<file path="config.mk">
export PLATFORM = asap7
export DESIGN_NAME = multicycle_ctrl
export DESIGN_NICKNAME = d
export VERILOG_FILES = /design/src/rtl/multicycle_ctrl_pkg.sv /design/src/rtl/multicycle_ctrl_decode.sv /design/src/rtl/multicycle_ctrl.sv
export SDC_FILE = /design/constraint.sdc
export NUM_CORES = 1
export LEC_CHECK = 0
export BUFFER_PORTS_ARGS = -buffer_cell BUFx4_ASAP7_75t_R
export CORE_MARGIN = 1.5
export CORE_UTILIZATION = 59
export CORNER = TC
export DETAILED_ROUTE_END_ITERATION = 6
export GPL_TIMING_DRIVEN = 0
export PLACE_DENSITY = 0.85
export SYNTH_ARGS = -nofsm -noshare
export SYNTH_HDL_FRONTEND = slang
export SYNTH_SLANG_ARGS = --single-unit
export TNS_END_PERCENT = 10
</file>
<file path="constraint.sdc">
# times in ps, capacitances in fF
create_clock -name Clk -period 920 [get_ports Clk]
set_input_delay 0 -clock Clk [delete_from_list [all_inputs] [get_ports Clk]]
set_output_delay 0 -clock Clk [all_outputs]
set_load 1 [all_outputs]
</file>
<file path="src/rtl/multicycle_ctrl_pkg.sv">
// Shared definitions for the multicycle controller: opcode map, register-file
// load-source encodings and the sequencer state type.
package multicycle_ctrl_pkg;

    localparam logic [3:0] kADD  = 4'b0000;
    localparam logic [3:0] kSUB  = 4'b0001;
    localparam logic [3:0] kAND  = 4'b0010;
    localparam logic [3:0] kOR   = 4'b0011;
    localparam logic [3:0] kXOR  = 4'b0100;
    localparam logic [3:0] kSLL  = 4'b0101;
    localparam logic [3:0] kSRL  = 4'b0110;
    localparam logic [3:0] kMOV  = 4'b0111;
    localparam logic [3:0] kLDI  = 4'b1000;
    localparam logic [3:0] kLDR  = 4'b1001;
    localparam logic [3:0] kSTR  = 4'b1010;
    localparam logic [3:0] kBRZ  = 4'b1011;
    localparam logic [3:0] kNOP  = 4'b1100;
    localparam logic [3:0] kINC  = 4'b1101;
    localparam logic [3:0] kDEC  = 4'b1110;
    // A real halt is the whole instruction word set to ones; this is its opcode field.
    localparam logic [3:0] kHALT = 4'b1111;

    localparam logic [1:0] kLT_IMM = 2'b00;
    localparam logic [1:0] kLT_MEM = 2'b01;
    localparam logic [1:0] kLT_ALU = 2'b10;

    typedef enum logic [2:0] {
        S_IDLE,
        S_FETCH,
        S_DECODE,
        S_EXEC,
        S_MEM,
        S_WB,
        S_HALT,
        S_ERR
    } state_e;

endpackage

</file>
<file path="src/rtl/multicycle_ctrl_decode.sv">
// Combinational instruction classifier: maps the latched instruction word onto
// the class flags the sequencer branches on.
module ctrl_decode #(
    parameter int IW  = 9,
    parameter int OPW = 4
) (
    input  logic [IW-1:0] instr,
    output logic          is_wb,
    output logic          is_ld,
    output logic          is_st,
    output logic          is_br,
    output logic          is_ldi,
    output logic          is_halt
);
    import multicycle_ctrl_pkg::*;

    logic [OPW-1:0] op;
    logic           is_nop;
    logic           is_halt_op;

    assign op = instr[IW-1 -: OPW];

    always_comb begin
        is_halt    = &instr;
        is_ld      = (op == OPW'(kLDR));
        is_st      = (op == OPW'(kSTR));
        is_br      = (op == OPW'(kBRZ));
        is_ldi     = (op == OPW'(kLDI));
        is_nop     = (op == OPW'(kNOP));
        // The halt opcode never writes back, even when the operand bits are not all ones.
        is_halt_op = (op == OPW'(kHALT));
        is_wb      = !(is_st || is_br || is_nop || is_halt_op);
    end

endmodule

</file>
<file path="src/rtl/multicycle_ctrl.sv">
// Multicycle instruction sequencer for the 3BC processor: FETCH/DECODE/EXEC/MEM/WB
// with a variable-latency memory handshake, sticky halt/error and a retire counter.
module multicycle_ctrl #(
    parameter int IW       = 9,
    parameter int OPW      = 4,
    parameter int WAIT_MAX = 8,
    parameter int CNT_W    = 16
) (
    input  logic             Clk,
    input  logic             Reset,
    input  logic             Start,
    input  logic [IW-1:0]    Instruction,
    input  logic             Zero,
    input  logic             MemReady,
    output logic             PcEn,
    output logic             Jump,
    output logic             RegWrEn,
    output logic [1:0]       RegLoadType,
    output logic             MemRdEn,
    output logic             StoreInst,
    output logic             Ack,
    output logic             Err,
    output logic [CNT_W-1:0] InstrCount
);
    import multicycle_ctrl_pkg::*;

    localparam int WC_W = $clog2(WAIT_MAX + 1);

    state_e            state_q, state_d;
    logic [IW-1:0]     ir_q, ir_d;
    logic [WC_W-1:0]   wait_q, wait_d;
    logic [CNT_W-1:0]  cnt_q, cnt_d;
    logic              retire;

    logic is_wb, is_ld, is_st, is_br, is_ldi, is_halt;

    ctrl_decode #(
        .IW  (IW),
        .OPW (OPW)
    ) u_decode (
        .instr   (ir_q),
        .is_wb   (is_wb),
        .is_ld   (is_ld),
        .is_st   (is_st),
        .is_br   (is_br),
        .is_ldi  (is_ldi),
        .is_halt (is_halt)
    );

    always_ff @(posedge Clk) begin
        if (Reset) begin
            state_q <= S_IDLE;
            ir_q    <= '0;
            wait_q  <= '0;
            cnt_q   <= '0;
        end else begin
            state_q <= state_d;
            ir_q    <= ir_d;
            wait_q  <= wait_d;
            cnt_q   <= cnt_d;
        end
    end

    always_comb begin
        state_d     = state_q;
        ir_d        = ir_q;
        wait_d      = wait_q;
        PcEn        = 1'b0;
        Jump        = 1'b0;
        RegWrEn     = 1'b0;
        RegLoadType = kLT_ALU;
        MemRdEn     = 1'b0;
        StoreInst   = 1'b0;
        Ack         = 1'b0;
        Err         = 1'b0;
        retire      = 1'b0;

        case (state_q)
            S_IDLE: begin
                if (Start) state_d = S_FETCH;
            end
            S_FETCH: begin
                ir_d    = Instruction;
                state_d = S_DECODE;
            end
            S_DECODE: begin
                if (is_halt) begin
                    state_d = S_HALT;
                    retire  = 1'b1;
                end else if (is_ld || is_st) begin
                    state_d = S_MEM;
                    wait_d  = '0;
                end else begin
                    state_d = S_EXEC;
                end
            end
            S_EXEC: begin
                PcEn        = 1'b1;
                RegWrEn     = is_wb;
                RegLoadType = is_ldi ? kLT_IMM : kLT_ALU;
                Jump        = is_br && Zero;
                state_d     = S_FETCH;
            end
            S_MEM: begin
                MemRdEn   = is_ld;
                StoreInst = is_st;
                if (MemReady) begin
                    // Stores retire in the handshake cycle; loads still need a writeback.
                    if (is_st) begin
                        PcEn    = 1'b1;
                        state_d = S_FETCH;
                    end else begin
                        state_d = S_WB;
                    end
                end else begin
                    wait_d = wait_q + 1'b1;
                    if (wait_q == WC_W'(WAIT_MAX - 1)) state_d = S_ERR;
                end
            end
            S_WB: begin
                RegWrEn     = 1'b1;
                RegLoadType = kLT_MEM;
                PcEn        = 1'b1;
                state_d     = S_FETCH;
            end
            S_HALT: begin
                Ack = 1'b1;
            end
            S_ERR: begin
                Err = 1'b1;
            end
            default: begin
                state_d = S_IDLE;
            end
        endcase

        if (PcEn) retire = 1'b1;
        cnt_d = (retire && !(&cnt_q)) ? cnt_q + 1'b1 : cnt_q;
    end

    assign InstrCount = cnt_q;

endmodule

</file>
==> out/results.txt, run 1 <==
Syn Inst Count - 211
FMAX - 2790 MHz
FF+latch area - 9.33 um^2
Post-CTS Hold Buffers - 18
Status - finished, final reports clean
Post-synthesis cell type count - 23
CP max stage cell - DFFHQNx1
Placed inst area - 31.3 um^2
Adder-cell share of the synthesized area - 0%
RSZ-0062 raised after global routing - false
Crit path cell chain - OR4x1 > OR3x1 > OR5x1 > BUFx6f > AO21x1 > BUFx6f > OR5x1 > OA211x2
Fin. Hold Viols - 0
Total number of vias - 2,193
Num rows - 24
Slew headroom - 70.5%
Largest family of logic cells by synthesized area - simple AND/OR/NAND/NOR gates
Area of the multi-input gates - 14.5 um^2
Routed WL - 523 um
CP required - 970 ps
Ys flop type - DFFHQNx1
Combinational share of power - 21.4%
PostCTS Resize Cnt - 0
Area contributors post-synth - DFFHQNx1, OA211x2, NAND2x1, INVx1, OR3x1
Peak supply drop - 0.767 mV
Router iterations before antenna repair - 2
Final Cell Area - 33.6 um^2
Crit path largest cell delay - 77 ps
Count leader, synth - DFFHQNx1
Clock sink count - 32
Tcrit/Tclk final - 38.9%
Setup Crit Path Kind - reg2reg
CP Capture Type - flip-flop
Compound-gate portion of the synthesized area - 22.7%
Power share of the clock group - 29.6%
Ys async rst share - 0%
Power Total - 0.104 mW
Overall Global Routing Usage - 7.25%
Fraction of layout cells with a size suffix above 1 - 40.4%
Hold_ws - 9.28 ps
Final HPWL DP - 382 um
Clk_skew - 5.01 ps
Yosys warnings - 1
Worst-Skew Late Latency - 52 ps
Synth Register Bits - 32
P_int - 0.0747 mW
Commonest cells post-synth - DFFHQNx1, INVx1, OA211x2
Post-route ant nets - 0
GRT Residual Overflow - 0
PortBufs - 38
Sequential Power Share - 48.9%
WL/cell - 1.61 um
Critical path launch point type - flip-flop
Antenna diodes - 0
Worst-margin pin slew - 94.5 ps
Setup TNS - 0 ps
Sequential area share after synthesis - 35.9%
Post-Syn Area - 26.0 um^2
CP Buf/Inv Count - 2
Clk buf depth - 2
I/O pin total - 39
GP Congestion - 0.505
Post-synthesis xor/xnor area fraction - 1.23%
Setup violators final - 0
Syn nets - 225
Post-CTS Setup Bufs - 0
Psw - 0.0292 mW
Area grow syn2layout - 29.3%
Worst EP arrival - 408 ps
TritonCTS clock tree - built
Clock root buffer - BUFx2
Number of buffers created by CTS - 5
Pwr dens - 3090 nW/um^2
Worst-path maximum fanout - 8
Vias in the first global route - 1,969
# fillers - 198
LEAKAGE - 33.1 nW
First-pass GRT wire length - 853 um
Simple-gate share of the synthesized area - 32.0%
Switching Fraction - 28.1%
Core ar. - 42.7 um^2
Die H - 9.64 um
Starting DRT DRC Count - 44
Starting Density - 60.9%
Clock slew seen by the registers of the worst setup and hold paths - 32 ps
Syn avg cell area - 0.123 um^2
Cell family with most CP delay - simple AND/OR/NAND/NOR gates
Min cycle time layout - 358 ps
Largest area contributor in the netlist - DFFHQNx1
Largest net degree at the start of global routing - 11
Die X - 9.64 um
Final net count - 290
Worst hold-check path type - in2reg
H-Tree Depth - 2
Vias/cell - 6.75
Pins Over Slew Limit - 0
Die Area - 92.9 um^2
Max cap viols - 0
DRC - 0
Synth top area share - 35.9%
-- worst reg2reg max path, stage delays in order, from the launching register on --
cell,delay (ps)
DFFHQNx1,77
OR4x1,45
OR3x1,33
OR5x1,51
BUFx6f,23
AO21x1,24
BUFx6f,22
OR5x1,45
OA211x2,36
-- state kept, by name, indices dropped and copies added, names as in the netlist --
signal	cells
state_q	3
ir_q	9
InstrCount	16
wait_q	4
-- routing by layer --
layer	share of wire, %	track usage [%]	wire length, um
M2	37	15.6	196
M3	49	14.1	255
M4	9.8	3.65	51
M5	3.6	1.96	19
M6	0	0	0
M7	0	0	0
-- cells by family (layout without fill, tap and decap cells) --
group	count (synthesis)	count (layout)
and+or+nand+nor	88	88
DFF	32	32
AOI/OAI and AO/OA	50	50
xor gates and xnor gates	2	2
buffers and inverters	39	105
-- metrics by stage --
step	instances	utilization [%]	setup WS, ps
after CTS	323	78.4	563
after detailed placement	297	73.2	568
after global routing	325	78.7	556
final	325	78.7	562
after global placement	297	73.2	569
after floorplan	211	-	578
-- layout make-up --
cell class,instances,area share (%)
repair buffers,58,15.9
inverters,30,3.90
plain buffers,9,2.39
flip-flops and latches,32,27.8
multi-input cells,140,43.3
clock buffers,8,2.65
well taps,48,4.16
-- layout by cell type (no fill, tap or decap), drive strengths merged, types with 4 or more instances in the layout --
master and instances:
AND3 11, AND4 6, AO21 12, AOI21 5, AOI211 6, BUF 75, DFFHQN 32, INV 30
NAND2 17, NOR2 10, OA21 4, OA211 18, OAI21 4, OR2 9, OR3 14, OR4 8
OR5 5
-- power groups by stage --
| stage | Sequential [mW] | Clock [mW] | Combinational (mW) |
|---|---|---|---|
| floorplan | 0.0521 | 0 | 0.0169 |
| global placement | 0.0526 | 0 | 0.0205 |
| detailed placement | 0.0526 | 0 | 0.0206 |
| CTS | 0.0508 | 0.0308 | 0.0220 |
| global route | 0.0511 | 0.0321 | 0.0234 |
| finish | 0.0509 | 0.0308 | 0.0222 |
-- path summary, 6_finish.rpt --
kind,startpoint,to,slack [ps],cells after the start
setup / recovery,ir_q[5]$_SDFFE_PP0P_,InstrCount[14]$_SDFFE_PP0P_,562,8
hold / removal,Reset,InstrCount[0]$_SDFFE_PP0P_,9,5
setup reg to reg,ir_q[5]$_SDFFE_PP0P_,InstrCount[14]$_SDFFE_PP0P_,562,8
hold reg to reg,InstrCount[15]$_SDFFE_PP0P_,InstrCount[15]$_SDFFE_PP0P_,62,1
Note: power is estimated with default switching activity, not from simulation.
==> run 2: changes to the inputs <==
--- a/config.mk
+++ b/config.mk
@@ -7,11 +7,11 @@
 export LEC_CHECK = 0
 export BUFFER_PORTS_ARGS = -buffer_cell BUFx4_ASAP7_75t_R
 export CORE_MARGIN = 1.5
-export CORE_UTILIZATION = 59
+export CORE_UTILIZATION = 56
 export CORNER = TC
 export DETAILED_ROUTE_END_ITERATION = 6
 export GPL_TIMING_DRIVEN = 0
-export PLACE_DENSITY = 0.85
+export PLACE_DENSITY = 0.82
 export SYNTH_ARGS = -nofsm -noshare
 export SYNTH_HDL_FRONTEND = slang
 export SYNTH_SLANG_ARGS = --single-unit
==> constraint.sdc (replaced) <==
# times in ps, capacitances in fF
create_clock -name Clk -period 350 [get_ports Clk]
set_input_delay 0 -clock Clk [delete_from_list [all_inputs] [get_ports Clk]]
set_output_delay 0 -clock Clk [all_outputs]
set_load 1 [all_outputs]
==> run 2 against run 1 <==
Net effect: register-to-register slack got worse by 550 ps; largest power group unchanged; combinational power rose to 2.8 times the previous value; utilization fell by 1.8 points; hold slack got worse by 0.88 ps; cell area rose by 0.13%; via count fell by 3.1%; fmax rose by 5.7%; clock skew fell by 0.43 ps; first-iteration DRC count fell by 4.5%; flip-flop and latch count did not move; wire length rose by 0.96%; clock-buffer cell count fell by 1.
==> out/results.txt, run 2 (synthesis gave the netlist of run 1 again) <==
Vias/cell - 6.48 (-4.0%)
Layout Utilization - 76.9% (-1.8 points)
Final HPWL DP - 384 um (+0.66%)
Num rows - 24 (unchanged)
Hold_sp - Reset
Number of buffers created by CTS - 5 (unchanged)
GP Congestion - 0.506 (+0.26%)
Worst-Skew Late Latency - 51 ps (about the same)
Power share of the clock group - 24.8% (-4.8 points)
Register-to-Register Path Depth - 8 (unchanged)
Die X - 9.81 um (+1.8%)
Tcrit/Tclk final - 96.8% (+58 points)
Clock root buffer - BUFx2
Setup TNS - 0 ps (unchanged)
Slew headroom - 80.0% (+9.6 points)
I/O pin total - 39 (unchanged)
Starting Density - 59.4% (-1.5 points)
Area grow syn2layout - 29.5%
Router iterations before antenna repair - 4 (+2)
Worst EP arrival - 389 ps (-19 ps)
Status - finished, final reports clean
Pwr dens - 7670 nW/um^2 (+150%)
Crit path largest cell delay - 60 ps (-17 ps)
Worst-path maximum fanout - 8 (unchanged)
GRT Residual Overflow - 0 (unchanged)
Final net count - 293 (+1.0%)
Setup violators final - 0 (unchanged)
Total number of vias - 2,125 (-3.1%)
Worst hold endpoint - InstrCount[0]$_SDFFE_PP0P_
Antenna diodes - 0 (unchanged)
Final Cell Area - 33.7 um^2 (+0.13%)
PostCTS Resize Cnt - 0 (unchanged)
Pins Over Slew Limit - 0 (unchanged)
Largest net degree at the start of global routing - 11 (unchanged)
Starting DRT DRC Count - 42 (-4.5%)
R2r setup slk - 11 ps (-551 ps)
Switching Fraction - 30.1% (+2.0 points)
First-pass GRT wire length - 897 um (+5.2%)
FF-to-FF End - InstrCount[14]$_SDFFE_PP0P_
Overall Global Routing Usage - 7.06% (-0.19 points)
DRC - 0 (unchanged)
Critical path launch point type - flip-flop
Max FFs per register - 16 (unchanged)
Clk_skew - 4.58 ps (-0.427 ps)
Worst-margin pin slew - 63.9 ps (-30.6 ps)
CP max stage cell - DFFHQNx1
Hold Crit Depth - 5 (unchanged)
Combinational share of power - 23.9% (+2.5 points)
Cell family with most CP delay - simple AND/OR/NAND/NOR gates
Commonest cells after routing, fill and taps aside - BUFx4, DFFHQNx1, BUFx2, INVx1, OA211x2
Die Area - 96.3 um^2 (+3.7%)
Routed WL - 528 um (+0.96%)
TritonCTS clock tree - built
WL/cell - 1.61 um (about the same)
Post-route ant nets - 0 (unchanged)
RSZ-0062 raised after global routing - false
Crit path cell chain - OR4x1 > OR3x1 > OR5x1 > BUFx6f > AO21x1 > BUFx6f > OR5x1 > OA211x2
H-Tree Depth - 2 (unchanged)
Worst hold-check path type - in2reg
FMAX - 2950 MHz (+5.7%)
Fraction of layout cells with a size suffix above 1 - 41.1% (+0.64 points)
Most common library cell in the layout ignoring fill and taps - BUFx4
CP Buf/Inv Count - 2 (unchanged)
Core ar. - 43.7 um^2 (+2.5%)
Placed inst area - 31.3 um^2 (unchanged)
Clock slew seen by the registers of the worst setup and hold paths - 32 ps (about the same)
Max cap viols - 0 (unchanged)
CP Capture Type - flip-flop
PortBufs - 38 (unchanged)
Worst R2R Start - ir_q[4]$_SDFFE_PP0P_
Clock sink count - 32 (unchanged)
Sequential Power Share - 51.3% (+2.4 points)
Setup Crit Path Kind - reg2reg
Die H - 9.81 um (+1.8%)
Clk buf depth - 2 (unchanged)
Fin. Hold Viols - 0 (unchanged)
LEAKAGE - 33.2 nW (+0.43%)
Min cycle time layout - 339 ps (-19.3 ps)
P_int - 0.180 mW (+140%)
Vias in the first global route - 2,011 (+2.1%)
CP required - 400 ps (-570 ps)
Peak supply drop - 2.18 mV (+180%)
Psw - 0.0776 mW (+170%)
==> run 2: cell types whose count changed in the layout (fill, tap and decap cells not counted), sizes merged <==
cell	delta
BUF	+2
INV	+1
==> run 2: timing repair <==
action | in CTS | in global routing
setup buffers | 1 | 2
setup endpoints to repair | 3 | 3
hold buffers | 19 | 1
endpoints found under the hold margin | 10 | 1
pin swaps | 0 | 1
==> run 2: stage by stage <==
stage	cells	hold WS, ps	power [mW]	worst slack [ps]
floorplan	211	12.7	0.181	7.57
global placement	297	36.8	0.192	-2.52
detailed placement	297	37.1	0.193	-4.63
CTS	325	0.267	0.257	3.92
global route	328	5.18	0.266	5.68
finish	328	8.40	0.258	11.3
==> run 2: tightest hold or removal path: stages <==
cell	delay, ps
BUFx2	14
BUFx4	23
BUFx2	17
OR2x2	18
AOI21x1	7
==> run 2: area by class of cell <==
cell class,instances,area [um^2]
Multi-Input combinational cell,140,14.5
Fill cell,231,10.1
Sequential cell,32,9.33
Timing Repair Buffer,61,5.60
Tap cell,48,1.40
Inverter,30,1.31
Buffer,9,0.802
Clock buffer,7,0.598
Clock inverter,1,0.0729
==> run 2: routing by layer <==
metal / vias up / GRT usage, % / wire [um]
M7: - / 0 / 0
M6: 0 / 0 / 0
M5: 0 / 2.07 / 19
M4: 39 / 3.00 / 51
M3: 118 / 14.0 / 261
M2: 1087 / 15.1 / 196
M1: 881 / - / -
==> run 2: worst max path at each step <==
stage,start,endpoint,slack (ps),cells past startpoint
floorplan,ir_q[5]$_SDFFE_PP0P_,InstrCount[14]$_SDFFE_PP0P_,8,8
CTS,ir_q[6]$_SDFFE_PP0P_,InstrCount[14]$_SDFFE_PP0P_,4,7
global placement,ir_q[5]$_SDFFE_PP0P_,InstrCount[14]$_SDFFE_PP0P_,-3,8
detailed placement,ir_q[5]$_SDFFE_PP0P_,InstrCount[14]$_SDFFE_PP0P_,-5,8
global route,ir_q[4]$_SDFFE_PP0P_,InstrCount[14]$_SDFFE_PP0P_,6,8
finish,ir_q[4]$_SDFFE_PP0P_,InstrCount[14]$_SDFFE_PP0P_,11,8
==> run 2: power by group through the flow <==
stage	Clock [mW]	Sequential (mW)	Combinational, mW
floorplan	0	0.137	0.0444
global placement	0	0.138	0.0539
detailed placement	0	0.138	0.0543
CTS	0.0646	0.132	0.0601
global route	0.0682	0.133	0.0652
finish	0.0640	0.132	0.0617
==> run 3: changes to the inputs <==
--- a/config.mk
+++ b/config.mk
@@ -7,11 +7,11 @@
 export LEC_CHECK = 0
 export BUFFER_PORTS_ARGS = -buffer_cell BUFx4_ASAP7_75t_R
 export CORE_MARGIN = 1.5
-export CORE_UTILIZATION = 56
+export CORE_UTILIZATION = 50
 export CORNER = TC
 export DETAILED_ROUTE_END_ITERATION = 6
 export GPL_TIMING_DRIVEN = 0
-export PLACE_DENSITY = 0.82
+export PLACE_DENSITY = 0.77
 export SYNTH_ARGS = -nofsm -noshare
 export SYNTH_HDL_FRONTEND = slang
 export SYNTH_SLANG_ARGS = --single-unit
==> constraint.sdc (replaced) <==
# times in ps, capacitances in fF
create_clock -name Clk -period 311 [get_ports Clk]
set_input_delay 31.1 -clock Clk [delete_from_list [all_inputs] [get_ports Clk]]
set_output_delay 31.1 -clock Clk [all_outputs]
set_load 1 [all_outputs]
==> run 3 against run 2 <==
Net effect: first-iteration DRC count is 17% higher; non-clock buffer count is 6 lower; clock skew is 0.75 ps higher; register-to-register slack worse by 10 ps; fmax is 9.4% higher; setup slack worse by 10 ps; utilization is 9.7 points lower; sequential share of layout area is 0.12 points lower; flip-flop and latch count stayed put; critical path depth is 1 lower; die area is 8.3% higher; critical endpoint is now InstrCount[3]$_SDFFE_PP0P_.
==> out/results.txt, run 3 (synthesis gave the netlist of run 1 again) <==
Clock sink count - 32 (unchanged)
Total number of vias - 2,104 (-0.99%)
M2 WL - 191 um (-2.6%)
Power share of the clock group - 32.5% (+7.7 points)
Setup Crit Path Kind - reg2reg
Worst setup margin - 1.26 ps (-9.99 ps)
DRC - 0 (unchanged)
PortBufs - 38 (unchanged)
Tcrit/Tclk final - 99.6% (+2.8 points)
Commonest cells after routing, fill and taps aside - BUFx4, DFFHQNx1, INVx1, BUFx3, OA211x2
Worst-path maximum fanout - 6 (-2)
Pins Over Slew Limit - 0 (unchanged)
Setup violators final - 0 (unchanged)
Overall Global Routing Usage - 6.26% (-0.80 points)
CP Capture Type - flip-flop
Routed WL - 506 um (-4.2%)
Min cycle time layout - 310 ps (-29.0 ps)
Placed inst area - 31.4 um^2 (+0.37%)
Wire length on M3 - 247 um (-5.4%)
Starting Density - 51.5% (-7.9 points)
Router iterations before antenna repair - 3 (-1)
WL/cell - 1.55 um (-3.6%)
Status - finished, final reports clean
Clock root buffer - BUFx2
Placed Cells - 301 (+1.3%)
Post-route ant nets - 0 (unchanged)
First-pass GRT wire length - 827 um (-7.8%)
Clk buf depth - 2 (unchanged)
Peak supply drop - 2.64 mV (+21%)
Final Cell Area - 33.9 um^2 (+0.74%)
Fin. Hold Viols - 0 (unchanged)
CP required - 353 ps (-47 ps)
Layout Utilization - 67.2% (-9.7 points)
Pre-CTS setup slack - -35.9 ps (-31.3 ps)
Worst hold-check path type - in2reg
FMAX - 3230 MHz (+9.4%)
LEAKAGE - 34.8 nW (+4.8%)
GP Congestion - 0.515 (+1.7%)
Critical path launch point type - flip-flop
Clock slew seen by the registers of the worst setup and hold paths - 34 ps (+3 ps)
Psw - 0.0911 mW (+17%)
Die Area - 104 um^2 (+8.3%)
I/O pin total - 39 (unchanged)
Worst-Skew Late Latency - 53 ps (about the same)
Max FFs per register - 16 (unchanged)
Area grow syn2layout - 30.5%
Die X - 10.2 um (+4.0%)
Slew headroom - 79.8% (-0.20 points)
Starting DRT DRC Count - 49 (+17%)
Worst-margin pin slew - 64.5 ps (+0.638 ps)
Worst EP arrival - 352 ps (-37 ps)
R2r setup slk - 1 ps (-10 ps)
Most common library cell in the layout ignoring fill and taps - BUFx4
P_int - 0.242 mW (+34%)
Num rows - 26 (+8.3%)
Number of buffers created by CTS - 5 (unchanged)
Final HPWL DP - 370 um (-3.7%)
Switching Fraction - 27.3% (-2.7 points)
Clk_skew - 5.33 ps (+0.746 ps)
Largest net degree at the start of global routing - 12 (+1)
Fraction of layout cells with a size suffix above 1 - 41.6% (+0.53 points)
Max cap viols - 0 (unchanged)
RSZ-0062 raised after global routing - true
Core ar. - 50.4 um^2 (+15%)
Die H - 10.2 um (+4.0%)
TritonCTS clock tree - built
Non-filler instance count after layout - 326 (-0.61%)
M4 wire len - 47 um (-7.8%)
GRT Residual Overflow - 0 (unchanged)
Power Total - 0.333 mW (+29%)
H-Tree Depth - 2 (unchanged)
Sequential Power Share - 44.2% (-7.1 points)
Vias/cell - 6.45 (-0.38%)
Pwr dens - 9830 nW/um^2 (+28%)
Combinational share of power - 23.4% (-0.5 points)
Antenna diodes - 0 (unchanged)
Vias in the first global route - 1,971 (-2.0%)
Final net count - 287 (-2.0%)
run 3: changes by cell type in the layout (fill, tap and decap cells not counted), sizes merged:
cell / change
BUF: -6
run 3: metal layers:
layer / GRT usage (%) / vias up / part of all wire (%)
M1: - / 869 / -
M2: 13.1 / 1093 / 38
M3: 12.2 / 113 / 49
M4: 2.83 / 29 / 9.3
M5: 2.39 / 0 / 4.0
M6: 0 / 0 / 0
M7: 0 / - / 0
run 3: worst paths after layout:
| kind | startpoint | end | cells past startpoint |
|---|---|---|---|
| setup / recovery | ir_q[5]$_SDFFE_PP0P_ | InstrCount[3]$_SDFFE_PP0P_ | 7 |
| hold / removal | Reset | InstrCount[0]$_SDFFE_PP0P_ | 3 |
| setup reg to reg | ir_q[5]$_SDFFE_PP0P_ | InstrCount[3]$_SDFFE_PP0P_ | 7 |
| hold reg to reg | InstrCount[15]$_SDFFE_PP0P_ | InstrCount[15]$_SDFFE_PP0P_ | 1 |
run 3: area by class of cell:
class	count	area [um^2]
Timing Repair Buffer	57	5.54
Tap cell	52	1.52
Sequential cell	32	9.36
Fill cell	277	16.5
Buffer	7	0.510
Clock inverter	1	0.0729
Inverter	30	1.34
Multi-Input combinational cell	140	14.6
Clock buffer	7	1.01
run 3: power groups by stage:
stage	clock network [mW]	logic, mW	registers (mW)
after CTS	0.109	0.0711	0.148
final	0.108	0.0778	0.147
after global routing	0.112	0.0822	0.148
after floorplan	0	0.0499	0.154
after detailed placement	0	0.0610	0.156
after global placement	0	0.0608	0.156
run 3: critical path: stages (launching register included):
cell and delay, ps:
DFFHQNx1 59, OR4x1 40, OR3x1 32, OR5x1 52
BUFx3 28, AOI211x1 30, OR2x2 29, OA211x2 26
run 3: timing repair:
item / in CTS / in global routing
pin swaps: 6 / 4
resized for setup: 1 / 4
hold buffers: 0 / 0
setup buffers: 10 / 9
setup endpoints to repair: 14 / 18
run 3: stage by stage:
| step | hold slack, ps | TNS [ps] |
|---|---|---|
| after floorplan | 43.8 | -92.3 |
| after global placement | 61.9 | -179 |
| after detailed placement | 62.0 | -169 |
| after CTS | 4.61 | -81.7 |
| after global routing | 1.97 | -20.5 |
| final | 5.09 | 0 |
